**src/rtl/clk_div_gen_if.sv**
```systemverilog
// Channel bundle for clk_div_gen: ratio/bypass controls in, enables/toggles/lock status out.
// The io_pulse_cnt member exists only when CLK_DIV_GEN_PULSE_CNT_EN is defined.
interface clk_div_gen_if #(
   parameter int CH    = 2,
   parameter int DIV_W = 8
);
   logic [CH-1:0]       io_bypass;
   logic [CH*DIV_W-1:0] io_div;
   logic [CH-1:0]       io_clk_en;
   logic [CH-1:0]       io_clk_tgl;
   logic [CH-1:0]       io_lock;
`ifdef CLK_DIV_GEN_PULSE_CNT_EN
   logic [CH*16-1:0]    io_pulse_cnt;

   modport master (
      output io_bypass, io_div,
      input  io_clk_en, io_clk_tgl, io_lock, io_pulse_cnt
   );
   modport slave (
      input  io_bypass, io_div,
      output io_clk_en, io_clk_tgl, io_lock, io_pulse_cnt
   );
`else
   modport master (
      output io_bypass, io_div,
      input  io_clk_en, io_clk_tgl, io_lock
   );
   modport slave (
      input  io_bypass, io_div,
      output io_clk_en, io_clk_tgl, io_lock
   );
`endif
endinterface

```
**src/rtl/clk_div_gen.sv**
```systemverilog
// Multi-channel clock-enable divider with per-channel settle/lock FSM and bypass, single clock domain.
// Optional per-channel pulse counters are built when CLK_DIV_GEN_PULSE_CNT_EN is defined.
module clk_div_gen #(
   parameter int CH            = 2,
   parameter int DIV_W         = 8,
   parameter int SETTLE_CYCLES = 10,
   parameter int LOCK_CYCLES   = 100
) (
   input  logic          clock,
   input  logic          reset,
   clk_div_gen_if.slave  bus
);
   localparam int TMR_MAX = (SETTLE_CYCLES > LOCK_CYCLES) ? SETTLE_CYCLES : LOCK_CYCLES;
   localparam int TMR_W   = $clog2(TMR_MAX + 1);
   localparam logic [TMR_W-1:0] SETTLE_LAST = TMR_W'(SETTLE_CYCLES - 1);
   localparam logic [TMR_W-1:0] LOCK_LAST   = TMR_W'(LOCK_CYCLES - 1);

   typedef enum logic [1:0] {ST_SETTLE, ST_RUN, ST_LOCKED} state_t;

   state_t           r_state     [CH];
   state_t           w_state_nx  [CH];
   logic [DIV_W-1:0] r_div_q     [CH];
   logic [DIV_W-1:0] w_div_q_nx  [CH];
   logic [DIV_W-1:0] r_div_cnt   [CH];
   logic [DIV_W-1:0] w_div_cnt_nx[CH];
   logic [TMR_W-1:0] r_tmr       [CH];
   logic [TMR_W-1:0] w_tmr_nx    [CH];
   logic [DIV_W-1:0] w_div_in    [CH];
   logic [DIV_W-1:0] w_neff      [CH];
   logic [CH-1:0]    w_wrap;
   logic [CH-1:0]    r_en, w_en_nx;
   logic [CH-1:0]    r_tgl, w_tgl_nx;
   logic [CH-1:0]    r_lock, w_lock_nx;
`ifdef CLK_DIV_GEN_PULSE_CNT_EN
   logic [15:0]      r_pcnt      [CH];
   logic [15:0]      w_pcnt_nx   [CH];
`endif

   // A programmed ratio of 0 behaves like 1 so the divider always makes progress.
   for (genvar g = 0; g < CH; g++) begin : g_ch
      assign w_div_in[g] = bus.io_div[g*DIV_W +: DIV_W];
      assign w_neff[g]   = (r_div_q[g] == '0) ? DIV_W'(1) : r_div_q[g];
      assign w_wrap[g]   = (r_div_cnt[g] == (w_neff[g] - DIV_W'(1)));
`ifdef CLK_DIV_GEN_PULSE_CNT_EN
      assign bus.io_pulse_cnt[g*16 +: 16] = r_pcnt[g];
`endif
   end

   always_comb begin
      w_en_nx   = '0;
      w_tgl_nx  = r_tgl;
      w_lock_nx = r_lock;
      for (int k = 0; k < CH; k++) begin
         w_state_nx[k]   = r_state[k];
         w_div_q_nx[k]   = r_div_q[k];
         w_div_cnt_nx[k] = r_div_cnt[k];
         w_tmr_nx[k]     = r_tmr[k];
`ifdef CLK_DIV_GEN_PULSE_CNT_EN
         w_pcnt_nx[k]    = r_pcnt[k];
`endif
         case (r_state[k])
            ST_SETTLE: begin
               w_div_q_nx[k] = w_div_in[k];
               if (r_tmr[k] == SETTLE_LAST) begin
                  w_state_nx[k]   = ST_RUN;
                  w_tmr_nx[k]     = '0;
                  w_div_cnt_nx[k] = '0;
               end else begin
                  w_tmr_nx[k] = r_tmr[k] + TMR_W'(1);
               end
            end
            ST_RUN, ST_LOCKED: begin
               // A new ratio restarts phase and lock qualification from scratch.
               if (w_div_in[k] != r_div_q[k]) begin
                  w_div_q_nx[k]   = w_div_in[k];
                  w_div_cnt_nx[k] = '0;
                  w_tmr_nx[k]     = '0;
                  w_state_nx[k]   = ST_RUN;
                  w_lock_nx[k]    = 1'b0;
               end else begin
                  if (w_wrap[k]) begin
                     w_div_cnt_nx[k] = '0;
                     w_en_nx[k]      = 1'b1;
                     w_tgl_nx[k]     = ~r_tgl[k];
`ifdef CLK_DIV_GEN_PULSE_CNT_EN
                     w_pcnt_nx[k]    = r_pcnt[k] + 16'd1;
`endif
                  end else begin
                     w_div_cnt_nx[k] = r_div_cnt[k] + DIV_W'(1);
                  end
                  if (r_state[k] == ST_RUN) begin
                     if (r_tmr[k] == LOCK_LAST) begin
                        w_state_nx[k] = ST_LOCKED;
                        w_lock_nx[k]  = 1'b1;
                     end else begin
                        w_tmr_nx[k] = r_tmr[k] + TMR_W'(1);
                     end
                  end
               end
            end
            default: begin
               w_state_nx[k]   = ST_SETTLE;
               w_tmr_nx[k]     = '0;
               w_div_cnt_nx[k] = '0;
               w_lock_nx[k]    = 1'b0;
            end
         endcase
      end
   end

   always_ff @(posedge clock) begin
      if (reset) begin
         for (int k = 0; k < CH; k++) begin
            r_state[k]   <= ST_SETTLE;
            r_div_q[k]   <= w_div_in[k];
            r_div_cnt[k] <= '0;
            r_tmr[k]     <= '0;
`ifdef CLK_DIV_GEN_PULSE_CNT_EN
            r_pcnt[k]    <= '0;
`endif
         end
         r_en   <= '0;
         r_tgl  <= '0;
         r_lock <= '0;
      end else begin
         for (int k = 0; k < CH; k++) begin
            r_state[k]   <= w_state_nx[k];
            r_div_q[k]   <= w_div_q_nx[k];
            r_div_cnt[k] <= w_div_cnt_nx[k];
            r_tmr[k]     <= w_tmr_nx[k];
`ifdef CLK_DIV_GEN_PULSE_CNT_EN
            r_pcnt[k]    <= w_pcnt_nx[k];
`endif
         end
         r_en   <= w_en_nx;
         r_tgl  <= w_tgl_nx;
         r_lock <= w_lock_nx;
      end
   end

   // Bypass only forces the visible enable; the divider and lock state keep running underneath.
   assign bus.io_clk_en  = r_en | bus.io_bypass;
   assign bus.io_clk_tgl = r_tgl;
   assign bus.io_lock    = r_lock;
endmodule

```
**src/flat_wrapper.sv**
```systemverilog
// flat-port wrapper written by rule: the top's interface ports become plain ports
module clk_div_gen_flat 
#(
   parameter int CH            = 2,
   parameter int DIV_W         = 8,
   parameter int SETTLE_CYCLES = 10,
   parameter int LOCK_CYCLES   = 100
)
  (clock, reset, bus_io_bypass, bus_io_div, bus_io_clk_en, bus_io_clk_tgl, bus_io_lock);
  clk_div_gen_if #(.CH(CH), .DIV_W(DIV_W)) bus_i ();
  input  logic clock;
  input  logic reset;
  input wire logic [$bits(bus_i.io_bypass)-1:0] bus_io_bypass;
  input wire logic [$bits(bus_i.io_div)-1:0] bus_io_div;
  output wire logic [$bits(bus_i.io_clk_en)-1:0] bus_io_clk_en;
  output wire logic [$bits(bus_i.io_clk_tgl)-1:0] bus_io_clk_tgl;
  output wire logic [$bits(bus_i.io_lock)-1:0] bus_io_lock;
  assign bus_i.io_bypass = bus_io_bypass;
  assign bus_i.io_div = bus_io_div;
  assign bus_io_clk_en = bus_i.io_clk_en;
  assign bus_io_clk_tgl = bus_i.io_clk_tgl;
  assign bus_io_lock = bus_i.io_lock;
  clk_div_gen #(.CH(CH), .DIV_W(DIV_W), .SETTLE_CYCLES(SETTLE_CYCLES), .LOCK_CYCLES(LOCK_CYCLES)) u_core (.clock(clock), .reset(reset), .bus(bus_i));
endmodule
```
**config.mk**
```make
export PLATFORM = ihp-sg13g2
export DESIGN_NAME = clk_div_gen_flat
export DESIGN_NICKNAME = d
export VERILOG_FILES = /design/src/rtl/clk_div_gen_if.sv /design/src/rtl/clk_div_gen.sv /design/src/flat_wrapper.sv
export SDC_FILE = /design/constraint.sdc
export NUM_CORES = 1
export LEC_CHECK = 0
export BUFFER_PORTS_ARGS = -buffer_cell sg13g2_buf_2
export CAP_MARGIN = 0
export CORE_MARGIN = 20
export CORE_UTILIZATION = 32
export CTS_CLUSTER_DIAMETER = 50
export DETAILED_ROUTE_END_ITERATION = 10
export PLACE_DENSITY = 0.58
export REMOVE_ABC_BUFFERS = 1
export SYNTH_ARGS = -nofsm -noshare
export SYNTH_HDL_FRONTEND = slang
export SYNTH_SLANG_ARGS = --single-unit
```
**constraint.sdc**
```tcl
create_clock -name clock -period 1.5 [get_ports clock]
set_input_delay 0.15 -clock clock [delete_from_list [all_inputs] [get_ports clock]]
set_output_delay 0.15 -clock clock [all_outputs]
set_load 0.01 [all_outputs]
```
==> reports/results.ini, run 1 <==
[global_route]
grtUsagemetal2_pct=11.2
gr-usage-metal3_pct=6.34
grt_pass1_vias=3031
globalRouteOverflowTotal=0
grt_max_degree=9
grt_pass1_wl_um=17500
antenna_found_initial=0
grtUsageTotal_pct=4.25
grtUsagemetal4_pct=0
busiest_layer=Metal2

[worst_setup_path]
end_kind=flop
arrival_ns=1.51
crit_type=reg -> reg
worstPathRequired_ns=1.55
cp-start-kind=flop
crit_fanout=5

[logic_synthesis]
yosys_warnings=1
syn_area_per_cell_um2=15.6
synth_area_leader_cell=dfrbpq_1
synth_area_um2=6790
synthTopCellsByArea=dfrbpq_1 (40%), xor2_1 (6.8%), nor2_1 (5.1%)
synth-seq-area-share_pct=40.4
synth_cell_types=37
ys.flop_type=dfrbpq_1
netlist_instances=435
ys_seq_elements=56
synth_top_area_share_pct=40.4

[status]
status=completed

[detailed_routing]
ant_nets=0
via_count=3017
remaining_drc_errors=0
wl_um=10600
drtPass1Iterations=4
viasPerCell=5.67
drt-wirelength-per-cell_um=19.9
drt_iter0_markers=132

[timing]
setup_tns_ns=0
holdWs_ns=0.172
fin_crit_ns=1.46
fmax_mhz=687
worst_slack_ns=0.0437
clock_skew_ns=0.00308
setup_viol=0
slew_viol_final=0
rsz0062_at_grt=true
finalHoldViolations=0
drv_fanout=0
max_slew.worst_pin.slew_ns=0.294
slew_headroom_pct=88.3
final.period_utilization_pct=97.1

[die]
core_um2=20300
dieHeight_um=186
tap_cells=0
die_area_um2=34500
rows=37
io-pin-count=26
start_util_pct=33.4
die_w_um=186

[pwr]
ir_drop_uv=3370
p_per_area_nw_per_um2=416
p_leak_nw=824

[clock_network]
numCtsBuffers=9
path_clk_slew_ns=0.03
cts-root-buf=buf_8
cts_buffer_depth=2
clkSinkCount=56
tritoncts=done
cts_max_level=3
clock_latency_ns=0.17

[final_layout]
final_nets=554
layout_commonest_cell=tiehi
syn_to_final_growth_pct=11.6
layout-drive-gt1-share_pct=14.3
layout_common_cells=tiehi (56), nor2_1 (47), dfrbpq_1 (47)
insertedDiodeCount=0

[place]
io_buffer_count=25
gp_congestion=0.471
dp_slack_ns=-0.0370
hpwl_um=8190

[hold_path]
hold_path.class=in -> reg

[run]
max-cap-violations=0

metrics by stage:
step                util [%]  power [mW]  cells  instance area [um^2]
floorplan                  -        2.27    445                  6630
global placement        35.3        2.35    507                  7170
detailed placement      35.3        2.35    507                  7170
CTS                     36.4        3.17    518                  7400
global route            37.3        3.27    532                  7580
finish                  37.3        3.15    532                  7580
synth_stat cells (9+ instances only):
cell type  count
nor3_1        21
xnor2_1       14
nand2b_1      11
nor2_1        48
nor4_1        10
nand2_1       28
inv_1         13
nand4_1       12
xor2_1        32
a21oi_1       21
mux2_1        16
o21ai_1       28
buf_8          9
nand3_1       13
dfrbpq_1      56
buf_1         25
layer usage:
metal   vias to the layer above  wire length, um
Metal1                     1661                -
Metal2                     1312             6070
Metal3                       44             4320
Metal4                        0              199
Metal5                        -                0
final cells by class:
type,count,area [um^2]
clock buffers,9,212
fillers,1314,12800
inverters,13,70.8
multi-input cells,320,3460
flip-flops and latches,56,2760
tie cells,56,406
repair buffers,78,670
power by group:
part           switching (mW)  total, mW  internal, mW
clock                   0.357      0.800         0.442
sequential             0.0462       2.12          2.07
combinational           0.123      0.236         0.114
total                   0.526       3.15          2.63
worst paths after layout:
kind / slack [ns] / cells past startpoint / startpoint / endpoint
worst max-delay path: 0.04 / 10 / u_core.r_div_q[0][9] / u_core.bus.io_clk_tgl[1]
worst max register to register: 0.04 / 10 / u_core.r_div_q[0][9] / u_core.bus.io_clk_tgl[1]
worst min-delay path: 0.17 / 2 / reset / u_core.bus.io_lock[0]
worst min register to register: 0.31 / 2 / u_core.bus.io_lock[0] / u_core.bus.io_lock[0]
repair_timing:
action | CTS | global route
pin swaps | 3 | 11
setup endpoints to repair | 8 | 44
resized for setup | 1 | 23
setup buffers | 2 | 14
hold buffers | 0 | 0
cells by family (layout without fill, tap and decap cells):
logic type	after synthesis	count (layout)	share of synthesized area, %
AOI/OAI and AO/OA	70	70	10.5
xor gates and xnor gates	46	46	9.83
buffers and inverters	58	100	9.32
DFF	56	56	40.4
muxes	17	17	4.57
other	1	56	0.107
and+or+nand+nor	187	187	25.3
critical path, stage by stage (launching register included):
cell      delay, ns
dfrbpq_2       0.20
nor4_2         0.17
buf_2          0.13
nand4_1        0.14
a21oi_1        0.12
or3_2          0.11
nand4_1        0.11
buf_4          0.12
buf_1          0.08
o21ai_1        0.09
a21oi_1        0.07
sequential cells by signal (all words and copies together) (netlist names):
signal / count
u_core.r_en: 2
u_core.r_div_cnt: 16
u_core.r_state: 4
u_core.r_tmr: 14
u_core.r_div_q: 16
u_core.bus.io_clk_tgl: 2
u_core.bus.io_lock: 2
(Power assumes the default switching activity.)
==> run 2, diff against run 1 <==
REMOVE_ABC_BUFFERS = not set   (was 1)
==> run 2 against run 1 <==
Compared with the run above: clock skew rose by 0.0017 ns; total power rose by 0.11%; sequential share of layout area decreased by 0.11 points; global-route usage is 0.14 points higher; final cell count unchanged; wire length increased by 0.30%; critical path depth unchanged; largest cell class unchanged.
==> reports/results.ini, run 2 (synthesis results as in run 1) <==
[worst_setup_path]
path_delay_family=simple AND/OR/NAND/NOR gates
crit_type=reg -> reg
worstRegToRegCells=10  ; unchanged
r2r_start=u_core.r_div_q[0][2]
r2r_end=u_core.bus.io_clk_tgl[0]
critPathMaxStageDelay_ns=0.24  ; +0.04 ns
cp_cell_sequence=nor4_2, buf_1, nand3_1, o21ai_1, a221oi_1, or4_1, buf_2, buf_1, o21ai_1, a21oi_1
crit_slowest_cell=nor4_2
end_kind=flop
crit_fanout=4  ; -1
cp-start-kind=flop
crit_buf_inv=3  ; unchanged
worstPathRequired_ns=1.56  ; about the same
critPathLaunch=u_core.r_div_q[0][2]
arrival_ns=1.55  ; +0.04 ns
regToRegSetupSlack_ns=0.006  ; -0.04 ns

[timing]
drv_fanout=0  ; unchanged
slew_headroom_pct=88.8  ; +0.48 points
final.period_utilization_pct=99.6  ; +2.5 points
fin_crit_ns=1.49  ; +0.0380 ns
max_slew.worst_pin.slew_ns=0.282  ; -0.0120 ns
rsz0062_at_grt=true
slew_viol_final=0  ; unchanged
fmax_mhz=669  ; -2.5%
finalHoldViolations=0  ; unchanged
clock_skew_ns=0.00475  ; +0.00167 ns
setup_viol=0  ; unchanged

[final_layout]
layout_commonest_cell=tiehi
final_nets=554  ; unchanged
layout-drive-gt1-share_pct=15.0  ; +0.75 points
insertedDiodeCount=0  ; unchanged
layout_common_cells=tiehi (56), dfrbpq_1 (49), nor2_1 (42)
fin_area_um2=7600  ; +0.17%
top_regs=u_core.r_div_cnt (16), u_core.r_div_q (16), u_core.r_tmr (14)
postLayoutCoreUtil_pct=37.3  ; +0.062 points
syn_to_final_growth_pct=11.8

[detailed_routing]
remaining_drc_errors=0  ; unchanged
drtPass1Iterations=4  ; unchanged
viasPerCell=5.50  ; -3.0%
drt-wirelength-per-cell_um=20.0  ; +0.30%
via_count=2927  ; -3.0%
drt_iter0_markers=105  ; -20%
ant_nets=0  ; unchanged
wl_um=10600  ; +0.30%

[die]
dieHeight_um=186  ; unchanged
die_area_um2=34500  ; unchanged
io-pin-count=26  ; unchanged
rows=37  ; unchanged
tap_cells=0  ; unchanged
start_util_pct=33.4  ; unchanged
core_um2=20300  ; unchanged
die_w_um=186  ; unchanged

[pwr]
seq_power_share_pct=67.0  ; about the same
ir_drop_uv=8880  ; +160%
switchingPower_mw=0.529  ; +0.67%
switching_share_pct=16.8  ; +0.093 points
clkPwrFrac_pct=25.4  ; about the same
p_per_area_nw_per_um2=415  ; about the same
p_leak_nw=819  ; -0.61%
p_comb_share_pct=7.6  ; about the same
internal-power_mw=2.63  ; about the same

[hold_path]
holdPathStages=2  ; unchanged
hold_path.class=in -> reg
hold_end=u_core.r_state[0][1]
min_from=reset

[place]
gp_congestion=0.476  ; +1.1%
io_buffer_count=25  ; unchanged
hpwl_um=8290  ; +1.2%
place_area_um2=7210  ; +0.48%

[clock_network]
clock_latency_ns=0.18  ; about the same
tritoncts=done
cts_max_level=3  ; unchanged
cts_buffer_depth=2  ; unchanged
cts-root-buf=buf_8
numCtsBuffers=9  ; unchanged
clkSinkCount=56  ; unchanged
ctsHoldBuffers=0  ; unchanged
path_clk_slew_ns=0.03  ; about the same

[global_route]
globalRouteOverflowTotal=0  ; unchanged
grt_pass1_vias=3051  ; +0.66%
grt_max_degree=9  ; unchanged
antenna_found_initial=0  ; unchanged
grt_pass1_wl_um=17800  ; +1.8%
grtUsageTotal_pct=4.40  ; +0.14 points

[status]
status=completed

[run]
max-cap-violations=0  ; unchanged

-- run 2: power by group through the flow --
stage | clock (mW) | combinational, mW | sequential, mW
2_1_floorplan | 0 | 0.230 | 2.09
5_1_grt | 0.879 | 0.271 | 2.12
3_3_place_gp | 0 | 0.223 | 2.12
3_5_place_dp | 0 | 0.227 | 2.13
4_1_cts | 0.831 | 0.229 | 2.11
6_report | 0.802 | 0.241 | 2.11
-- run 2: timing repair --
item | CTS | global route
endpoints found under the setup margin | 5 | 47
hold endpoints to repair | 0 | 0
gates resized for setup | 4 | 26
pin swaps | 5 | 24
setup buffers | 1 | 8
-- run 2: layout make-up --
cell class	count	area, um^2
Fill cell	1327	12700
Multi-Input combinational cell	320	3490
Tie cell	56	406
Timing Repair Buffer	78	657
Inverter	13	70.8
Sequential cell	56	2760
Clock buffer	9	212
-- run 2: worst register-to-register path, delay by kind of cell (launching register included) --
| family | cells | stage delay [ns] |
|---|---|---|
| AOI/OAI and AO/OA | 4 | 0.34 |
| buffers and inverters | 3 | 0.29 |
| DFF | 1 | 0.20 |
| and+or+nand+nor | 3 | 0.55 |
-- run 2: how the worst max path moves through the flow --
stage,to,slack [ns],depth (start not counted)
6_report,u_core.bus.io_clk_tgl[0],0.006,10
3_5_place_dp,u_core.r_div_cnt[0][5],-0.006,9
5_1_grt,u_core.r_div_cnt[0][6],-0.1,9
3_3_place_gp,u_core.r_div_cnt[0][7],0.04,9
2_1_floorplan,u_core.r_div_cnt[0][11],0.04,9
4_1_cts,u_core.r_div_cnt[0][6],0.008,9
-- run 2: through the flow --
step | setup TNS [ns] | instances | worst slack, ns | hold WS, ns | total power [mW]
2_1_floorplan | 0 | 490 | 0.0378 | 0.281 | 2.32
3_3_place_gp | 0 | 514 | 0.0446 | 0.304 | 2.35
3_5_place_dp | -0.0124 | 514 | -0.00568 | 0.305 | 2.35
4_1_cts | 0 | 524 | 0.00789 | 0.125 | 3.17
5_1_grt | -0.527 | 532 | -0.0964 | 0.133 | 3.27
6_report | 0 | 532 | 0.00566 | 0.133 | 3.16
-- run 2: routing by layer --
layer / GRT usage [%] / up-vias / part of all wire (%) / wire, um
Metal5: 0 / - / 0 / 0
Metal4: 0 / 0 / 0.44 / 47
Metal3: 6.59 / 20 / 41 / 4380
Metal2: 11.6 / 1247 / 58 / 6190
Metal1: - / 1660 / - / -
==> run 3, diff against run 2 <==
CORE_UTILIZATION = 55   (was 32)
PLACE_DENSITY = 0.86   (was 0.58)
==> run 3 against run 2 <==
Compared with the run above: sequential power about the same; highest routed layer unchanged; clock skew increased by 0.0027 ns; non-clock buffer count decreased by 2; largest cell class unchanged; wire length increased by 5.6%; total power decreased by 8.1%; sequential cell count unchanged.
==> reports/results.ini, run 3 (synthesis results as in run 1) <==
[worst_setup_path]
worstPathRequired_ns=1.62  ; +0.06 ns
cp-start-kind=flop
path_delay_family=simple AND/OR/NAND/NOR gates
arrival_ns=1.62  ; +0.07 ns
critPathMaxStageDelay_ns=0.27  ; +0.03 ns
crit_slowest_cell=or4_1
cp_cell_sequence=buf_1, nor3_2, nand3b_1, o21ai_1, o21ai_1, or4_1, buf_2, o21ai_1, a21oi_1
crit_buf_inv=2  ; -1
crit_type=reg -> reg
regToRegSetupSlack_ns=0.007  ; about the same
path_common_cell=o21ai_1
end_kind=flop
crit_fanout=5  ; +1

[timing]
clock_skew_ns=0.00741  ; +0.00266 ns
max_slew.worst_pin.slew_ns=0.264  ; -0.0179 ns
slew_headroom_pct=89.5  ; +0.72 points
holdWs_ns=0.0832  ; -0.0500 ns
fmax_mhz=670  ; +0.12%
drv_fanout=0  ; unchanged
finalHoldViolations=0  ; unchanged
setup_viol=0  ; unchanged
final.period_utilization_pct=99.5  ; -0.12 points
slew_viol_final=0  ; unchanged
rsz0062_at_grt=true
fin_crit_ns=1.49  ; -0.00179 ns

[pwr]
ir_drop_uv=6500  ; -27%
p_per_area_nw_per_um2=382  ; -8.1%
p_leak_nw=295  ; -64%

[global_route]
grtUsageTotal_pct=6.65  ; +2.3 points
grt_max_degree=9  ; unchanged
grt_pass1_wl_um=17500  ; -1.7%
globalRouteOverflowTotal=0  ; unchanged
antenna_found_initial=0  ; unchanged
grt_pass1_vias=3061  ; +0.33%

[clock_network]
numCtsBuffers=9  ; unchanged
tritoncts=done
ctsHoldBuffers=0  ; unchanged
clock_latency_ns=0.24  ; +0.06 ns
clkSinkCount=56  ; unchanged
cts-root-buf=buf_4
path_clk_slew_ns=0.05  ; +0.02 ns
cts_max_level=3  ; unchanged
cts_buffer_depth=2  ; unchanged

[detailed_routing]
viasPerCell=5.96  ; +8.4%
wl_um=11200  ; +5.6%
via_count=3160  ; +8.0%
remaining_drc_errors=0  ; unchanged
ant_nets=0  ; unchanged
drt_iter0_markers=248  ; +140%
drtPass1Iterations=4  ; unchanged
drt-wirelength-per-cell_um=21.2  ; +6.0%

[run]
max-cap-violations=0  ; unchanged

[place]
place_area_um2=7150  ; -0.81%
hpwl_um=8440  ; +1.8%
gp_congestion=0.471  ; -1.1%
io_buffer_count=25  ; unchanged

[die]
start_util_pct=57.9  ; +24 points
die_area_um2=22800  ; -34%
tap_cells=0  ; unchanged
die_w_um=151  ; -19%
io-pin-count=26  ; unchanged
core_um2=11700  ; -42%
dieHeight_um=151  ; -19%
rows=28  ; -24%

[final_layout]
seq_area_um2=2760  ; +0.20%
nFillCells=581  ; -56%
top_regs=u_core.r_div_cnt (16), u_core.r_div_q (16), u_core.r_tmr (14)
multi_input_area_um2=3540  ; +1.4%
layout_commonest_cell=tiehi
syn_to_final_growth_pct=11.7  ; about the same
layout_common_cells=tiehi (56), dfrbpq_1 (46), nor2_1 (41)
fin_area_um2=7590  ; about the same
insertedDiodeCount=0  ; unchanged
final_nets=552  ; -0.36%
layout-drive-gt1-share_pct=17.7  ; +2.7 points

[hold_path]
hold_path.class=in -> reg

[status]
status=completed

==> run 3: changes by cell type in the layout (fill, tap and decap cells not counted), moves of 3 or more <==
cell	previous run	this run
buf_4	1	10
buf_1	39	32
nor4_2	5	8
buf_8	10	3
dfrbpq_1	49	46
nor4_1	7	4
buf_2	37	40
dfrbpq_2	7	10
==> run 3: power by group <==
part / internal, mW / switching (mW)
Combinational: 0.119 / 0.137
Sequential: 2.06 / 0.0483
Clock: 0.222 / 0.312
==> run 3: layer usage <==
layer,track usage [%],vias to the layer above,part of all wire [%],routed length (um)
Metal2,17.6,1405,56,6250
Metal3,9.80,99,40,4450
Metal5,0,-,0,0
Metal1,-,1656,-,-
Metal4,0.0615,0,4.6,517
==> run 3: worst register-to-register path: stages (launching register included) <==
cell	delay (ns)
dfrbpq_2	0.21
buf_1	0.12
nor3_2	0.20
nand3b_1	0.14
o21ai_1	0.08
o21ai_1	0.08
or4_1	0.27
buf_2	0.11
o21ai_1	0.09
a21oi_1	0.07
==> run 3: timing repair <==
item,4_1_cts,5_1_grt
gates resized for setup,3,43
gates cloned,0,0
hold endpoints to repair,0,0
setup buffers,6,8
endpoints found under the setup margin,18,48
pin swaps,6,25
==> run 3: stage by stage <==
step	instances	worst slack, ns	TNS (ns)	utilization (%)	total power [mW]
floorplan	490	0.0378	0	-	2.32
global placement	507	0.0506	0	60.9	2.34
detailed placement	507	-0.00831	-0.0325	60.9	2.35
CTS	522	0.00214	0	62.5	2.88
global route	530	-0.0782	-0.854	64.7	2.99
finish	530	0.00744	0	64.7	2.90
==> run 3: cell type report <==
type,count,share of cell area [%]
Clock buffer,9,1.72
Tie cell,56,5.35
Timing Repair Buffer,76,8.96
Multi-Input combinational cell,320,46.7
Inverter,13,0.932
Sequential cell,56,36.4
==> run 3: path summary, 6_finish.rpt <==
path | start | to | cells after the start
setup reg to reg | u_core.r_div_q[0][1] | u_core.bus.io_clk_tgl[0] | 9
setup / recovery | u_core.r_div_q[0][1] | u_core.bus.io_clk_tgl[0] | 9
hold / removal | reset | u_core.r_div_cnt[0][8] | 2
hold reg to reg | u_core.bus.io_lock[0] | u_core.bus.io_lock[0] | 2
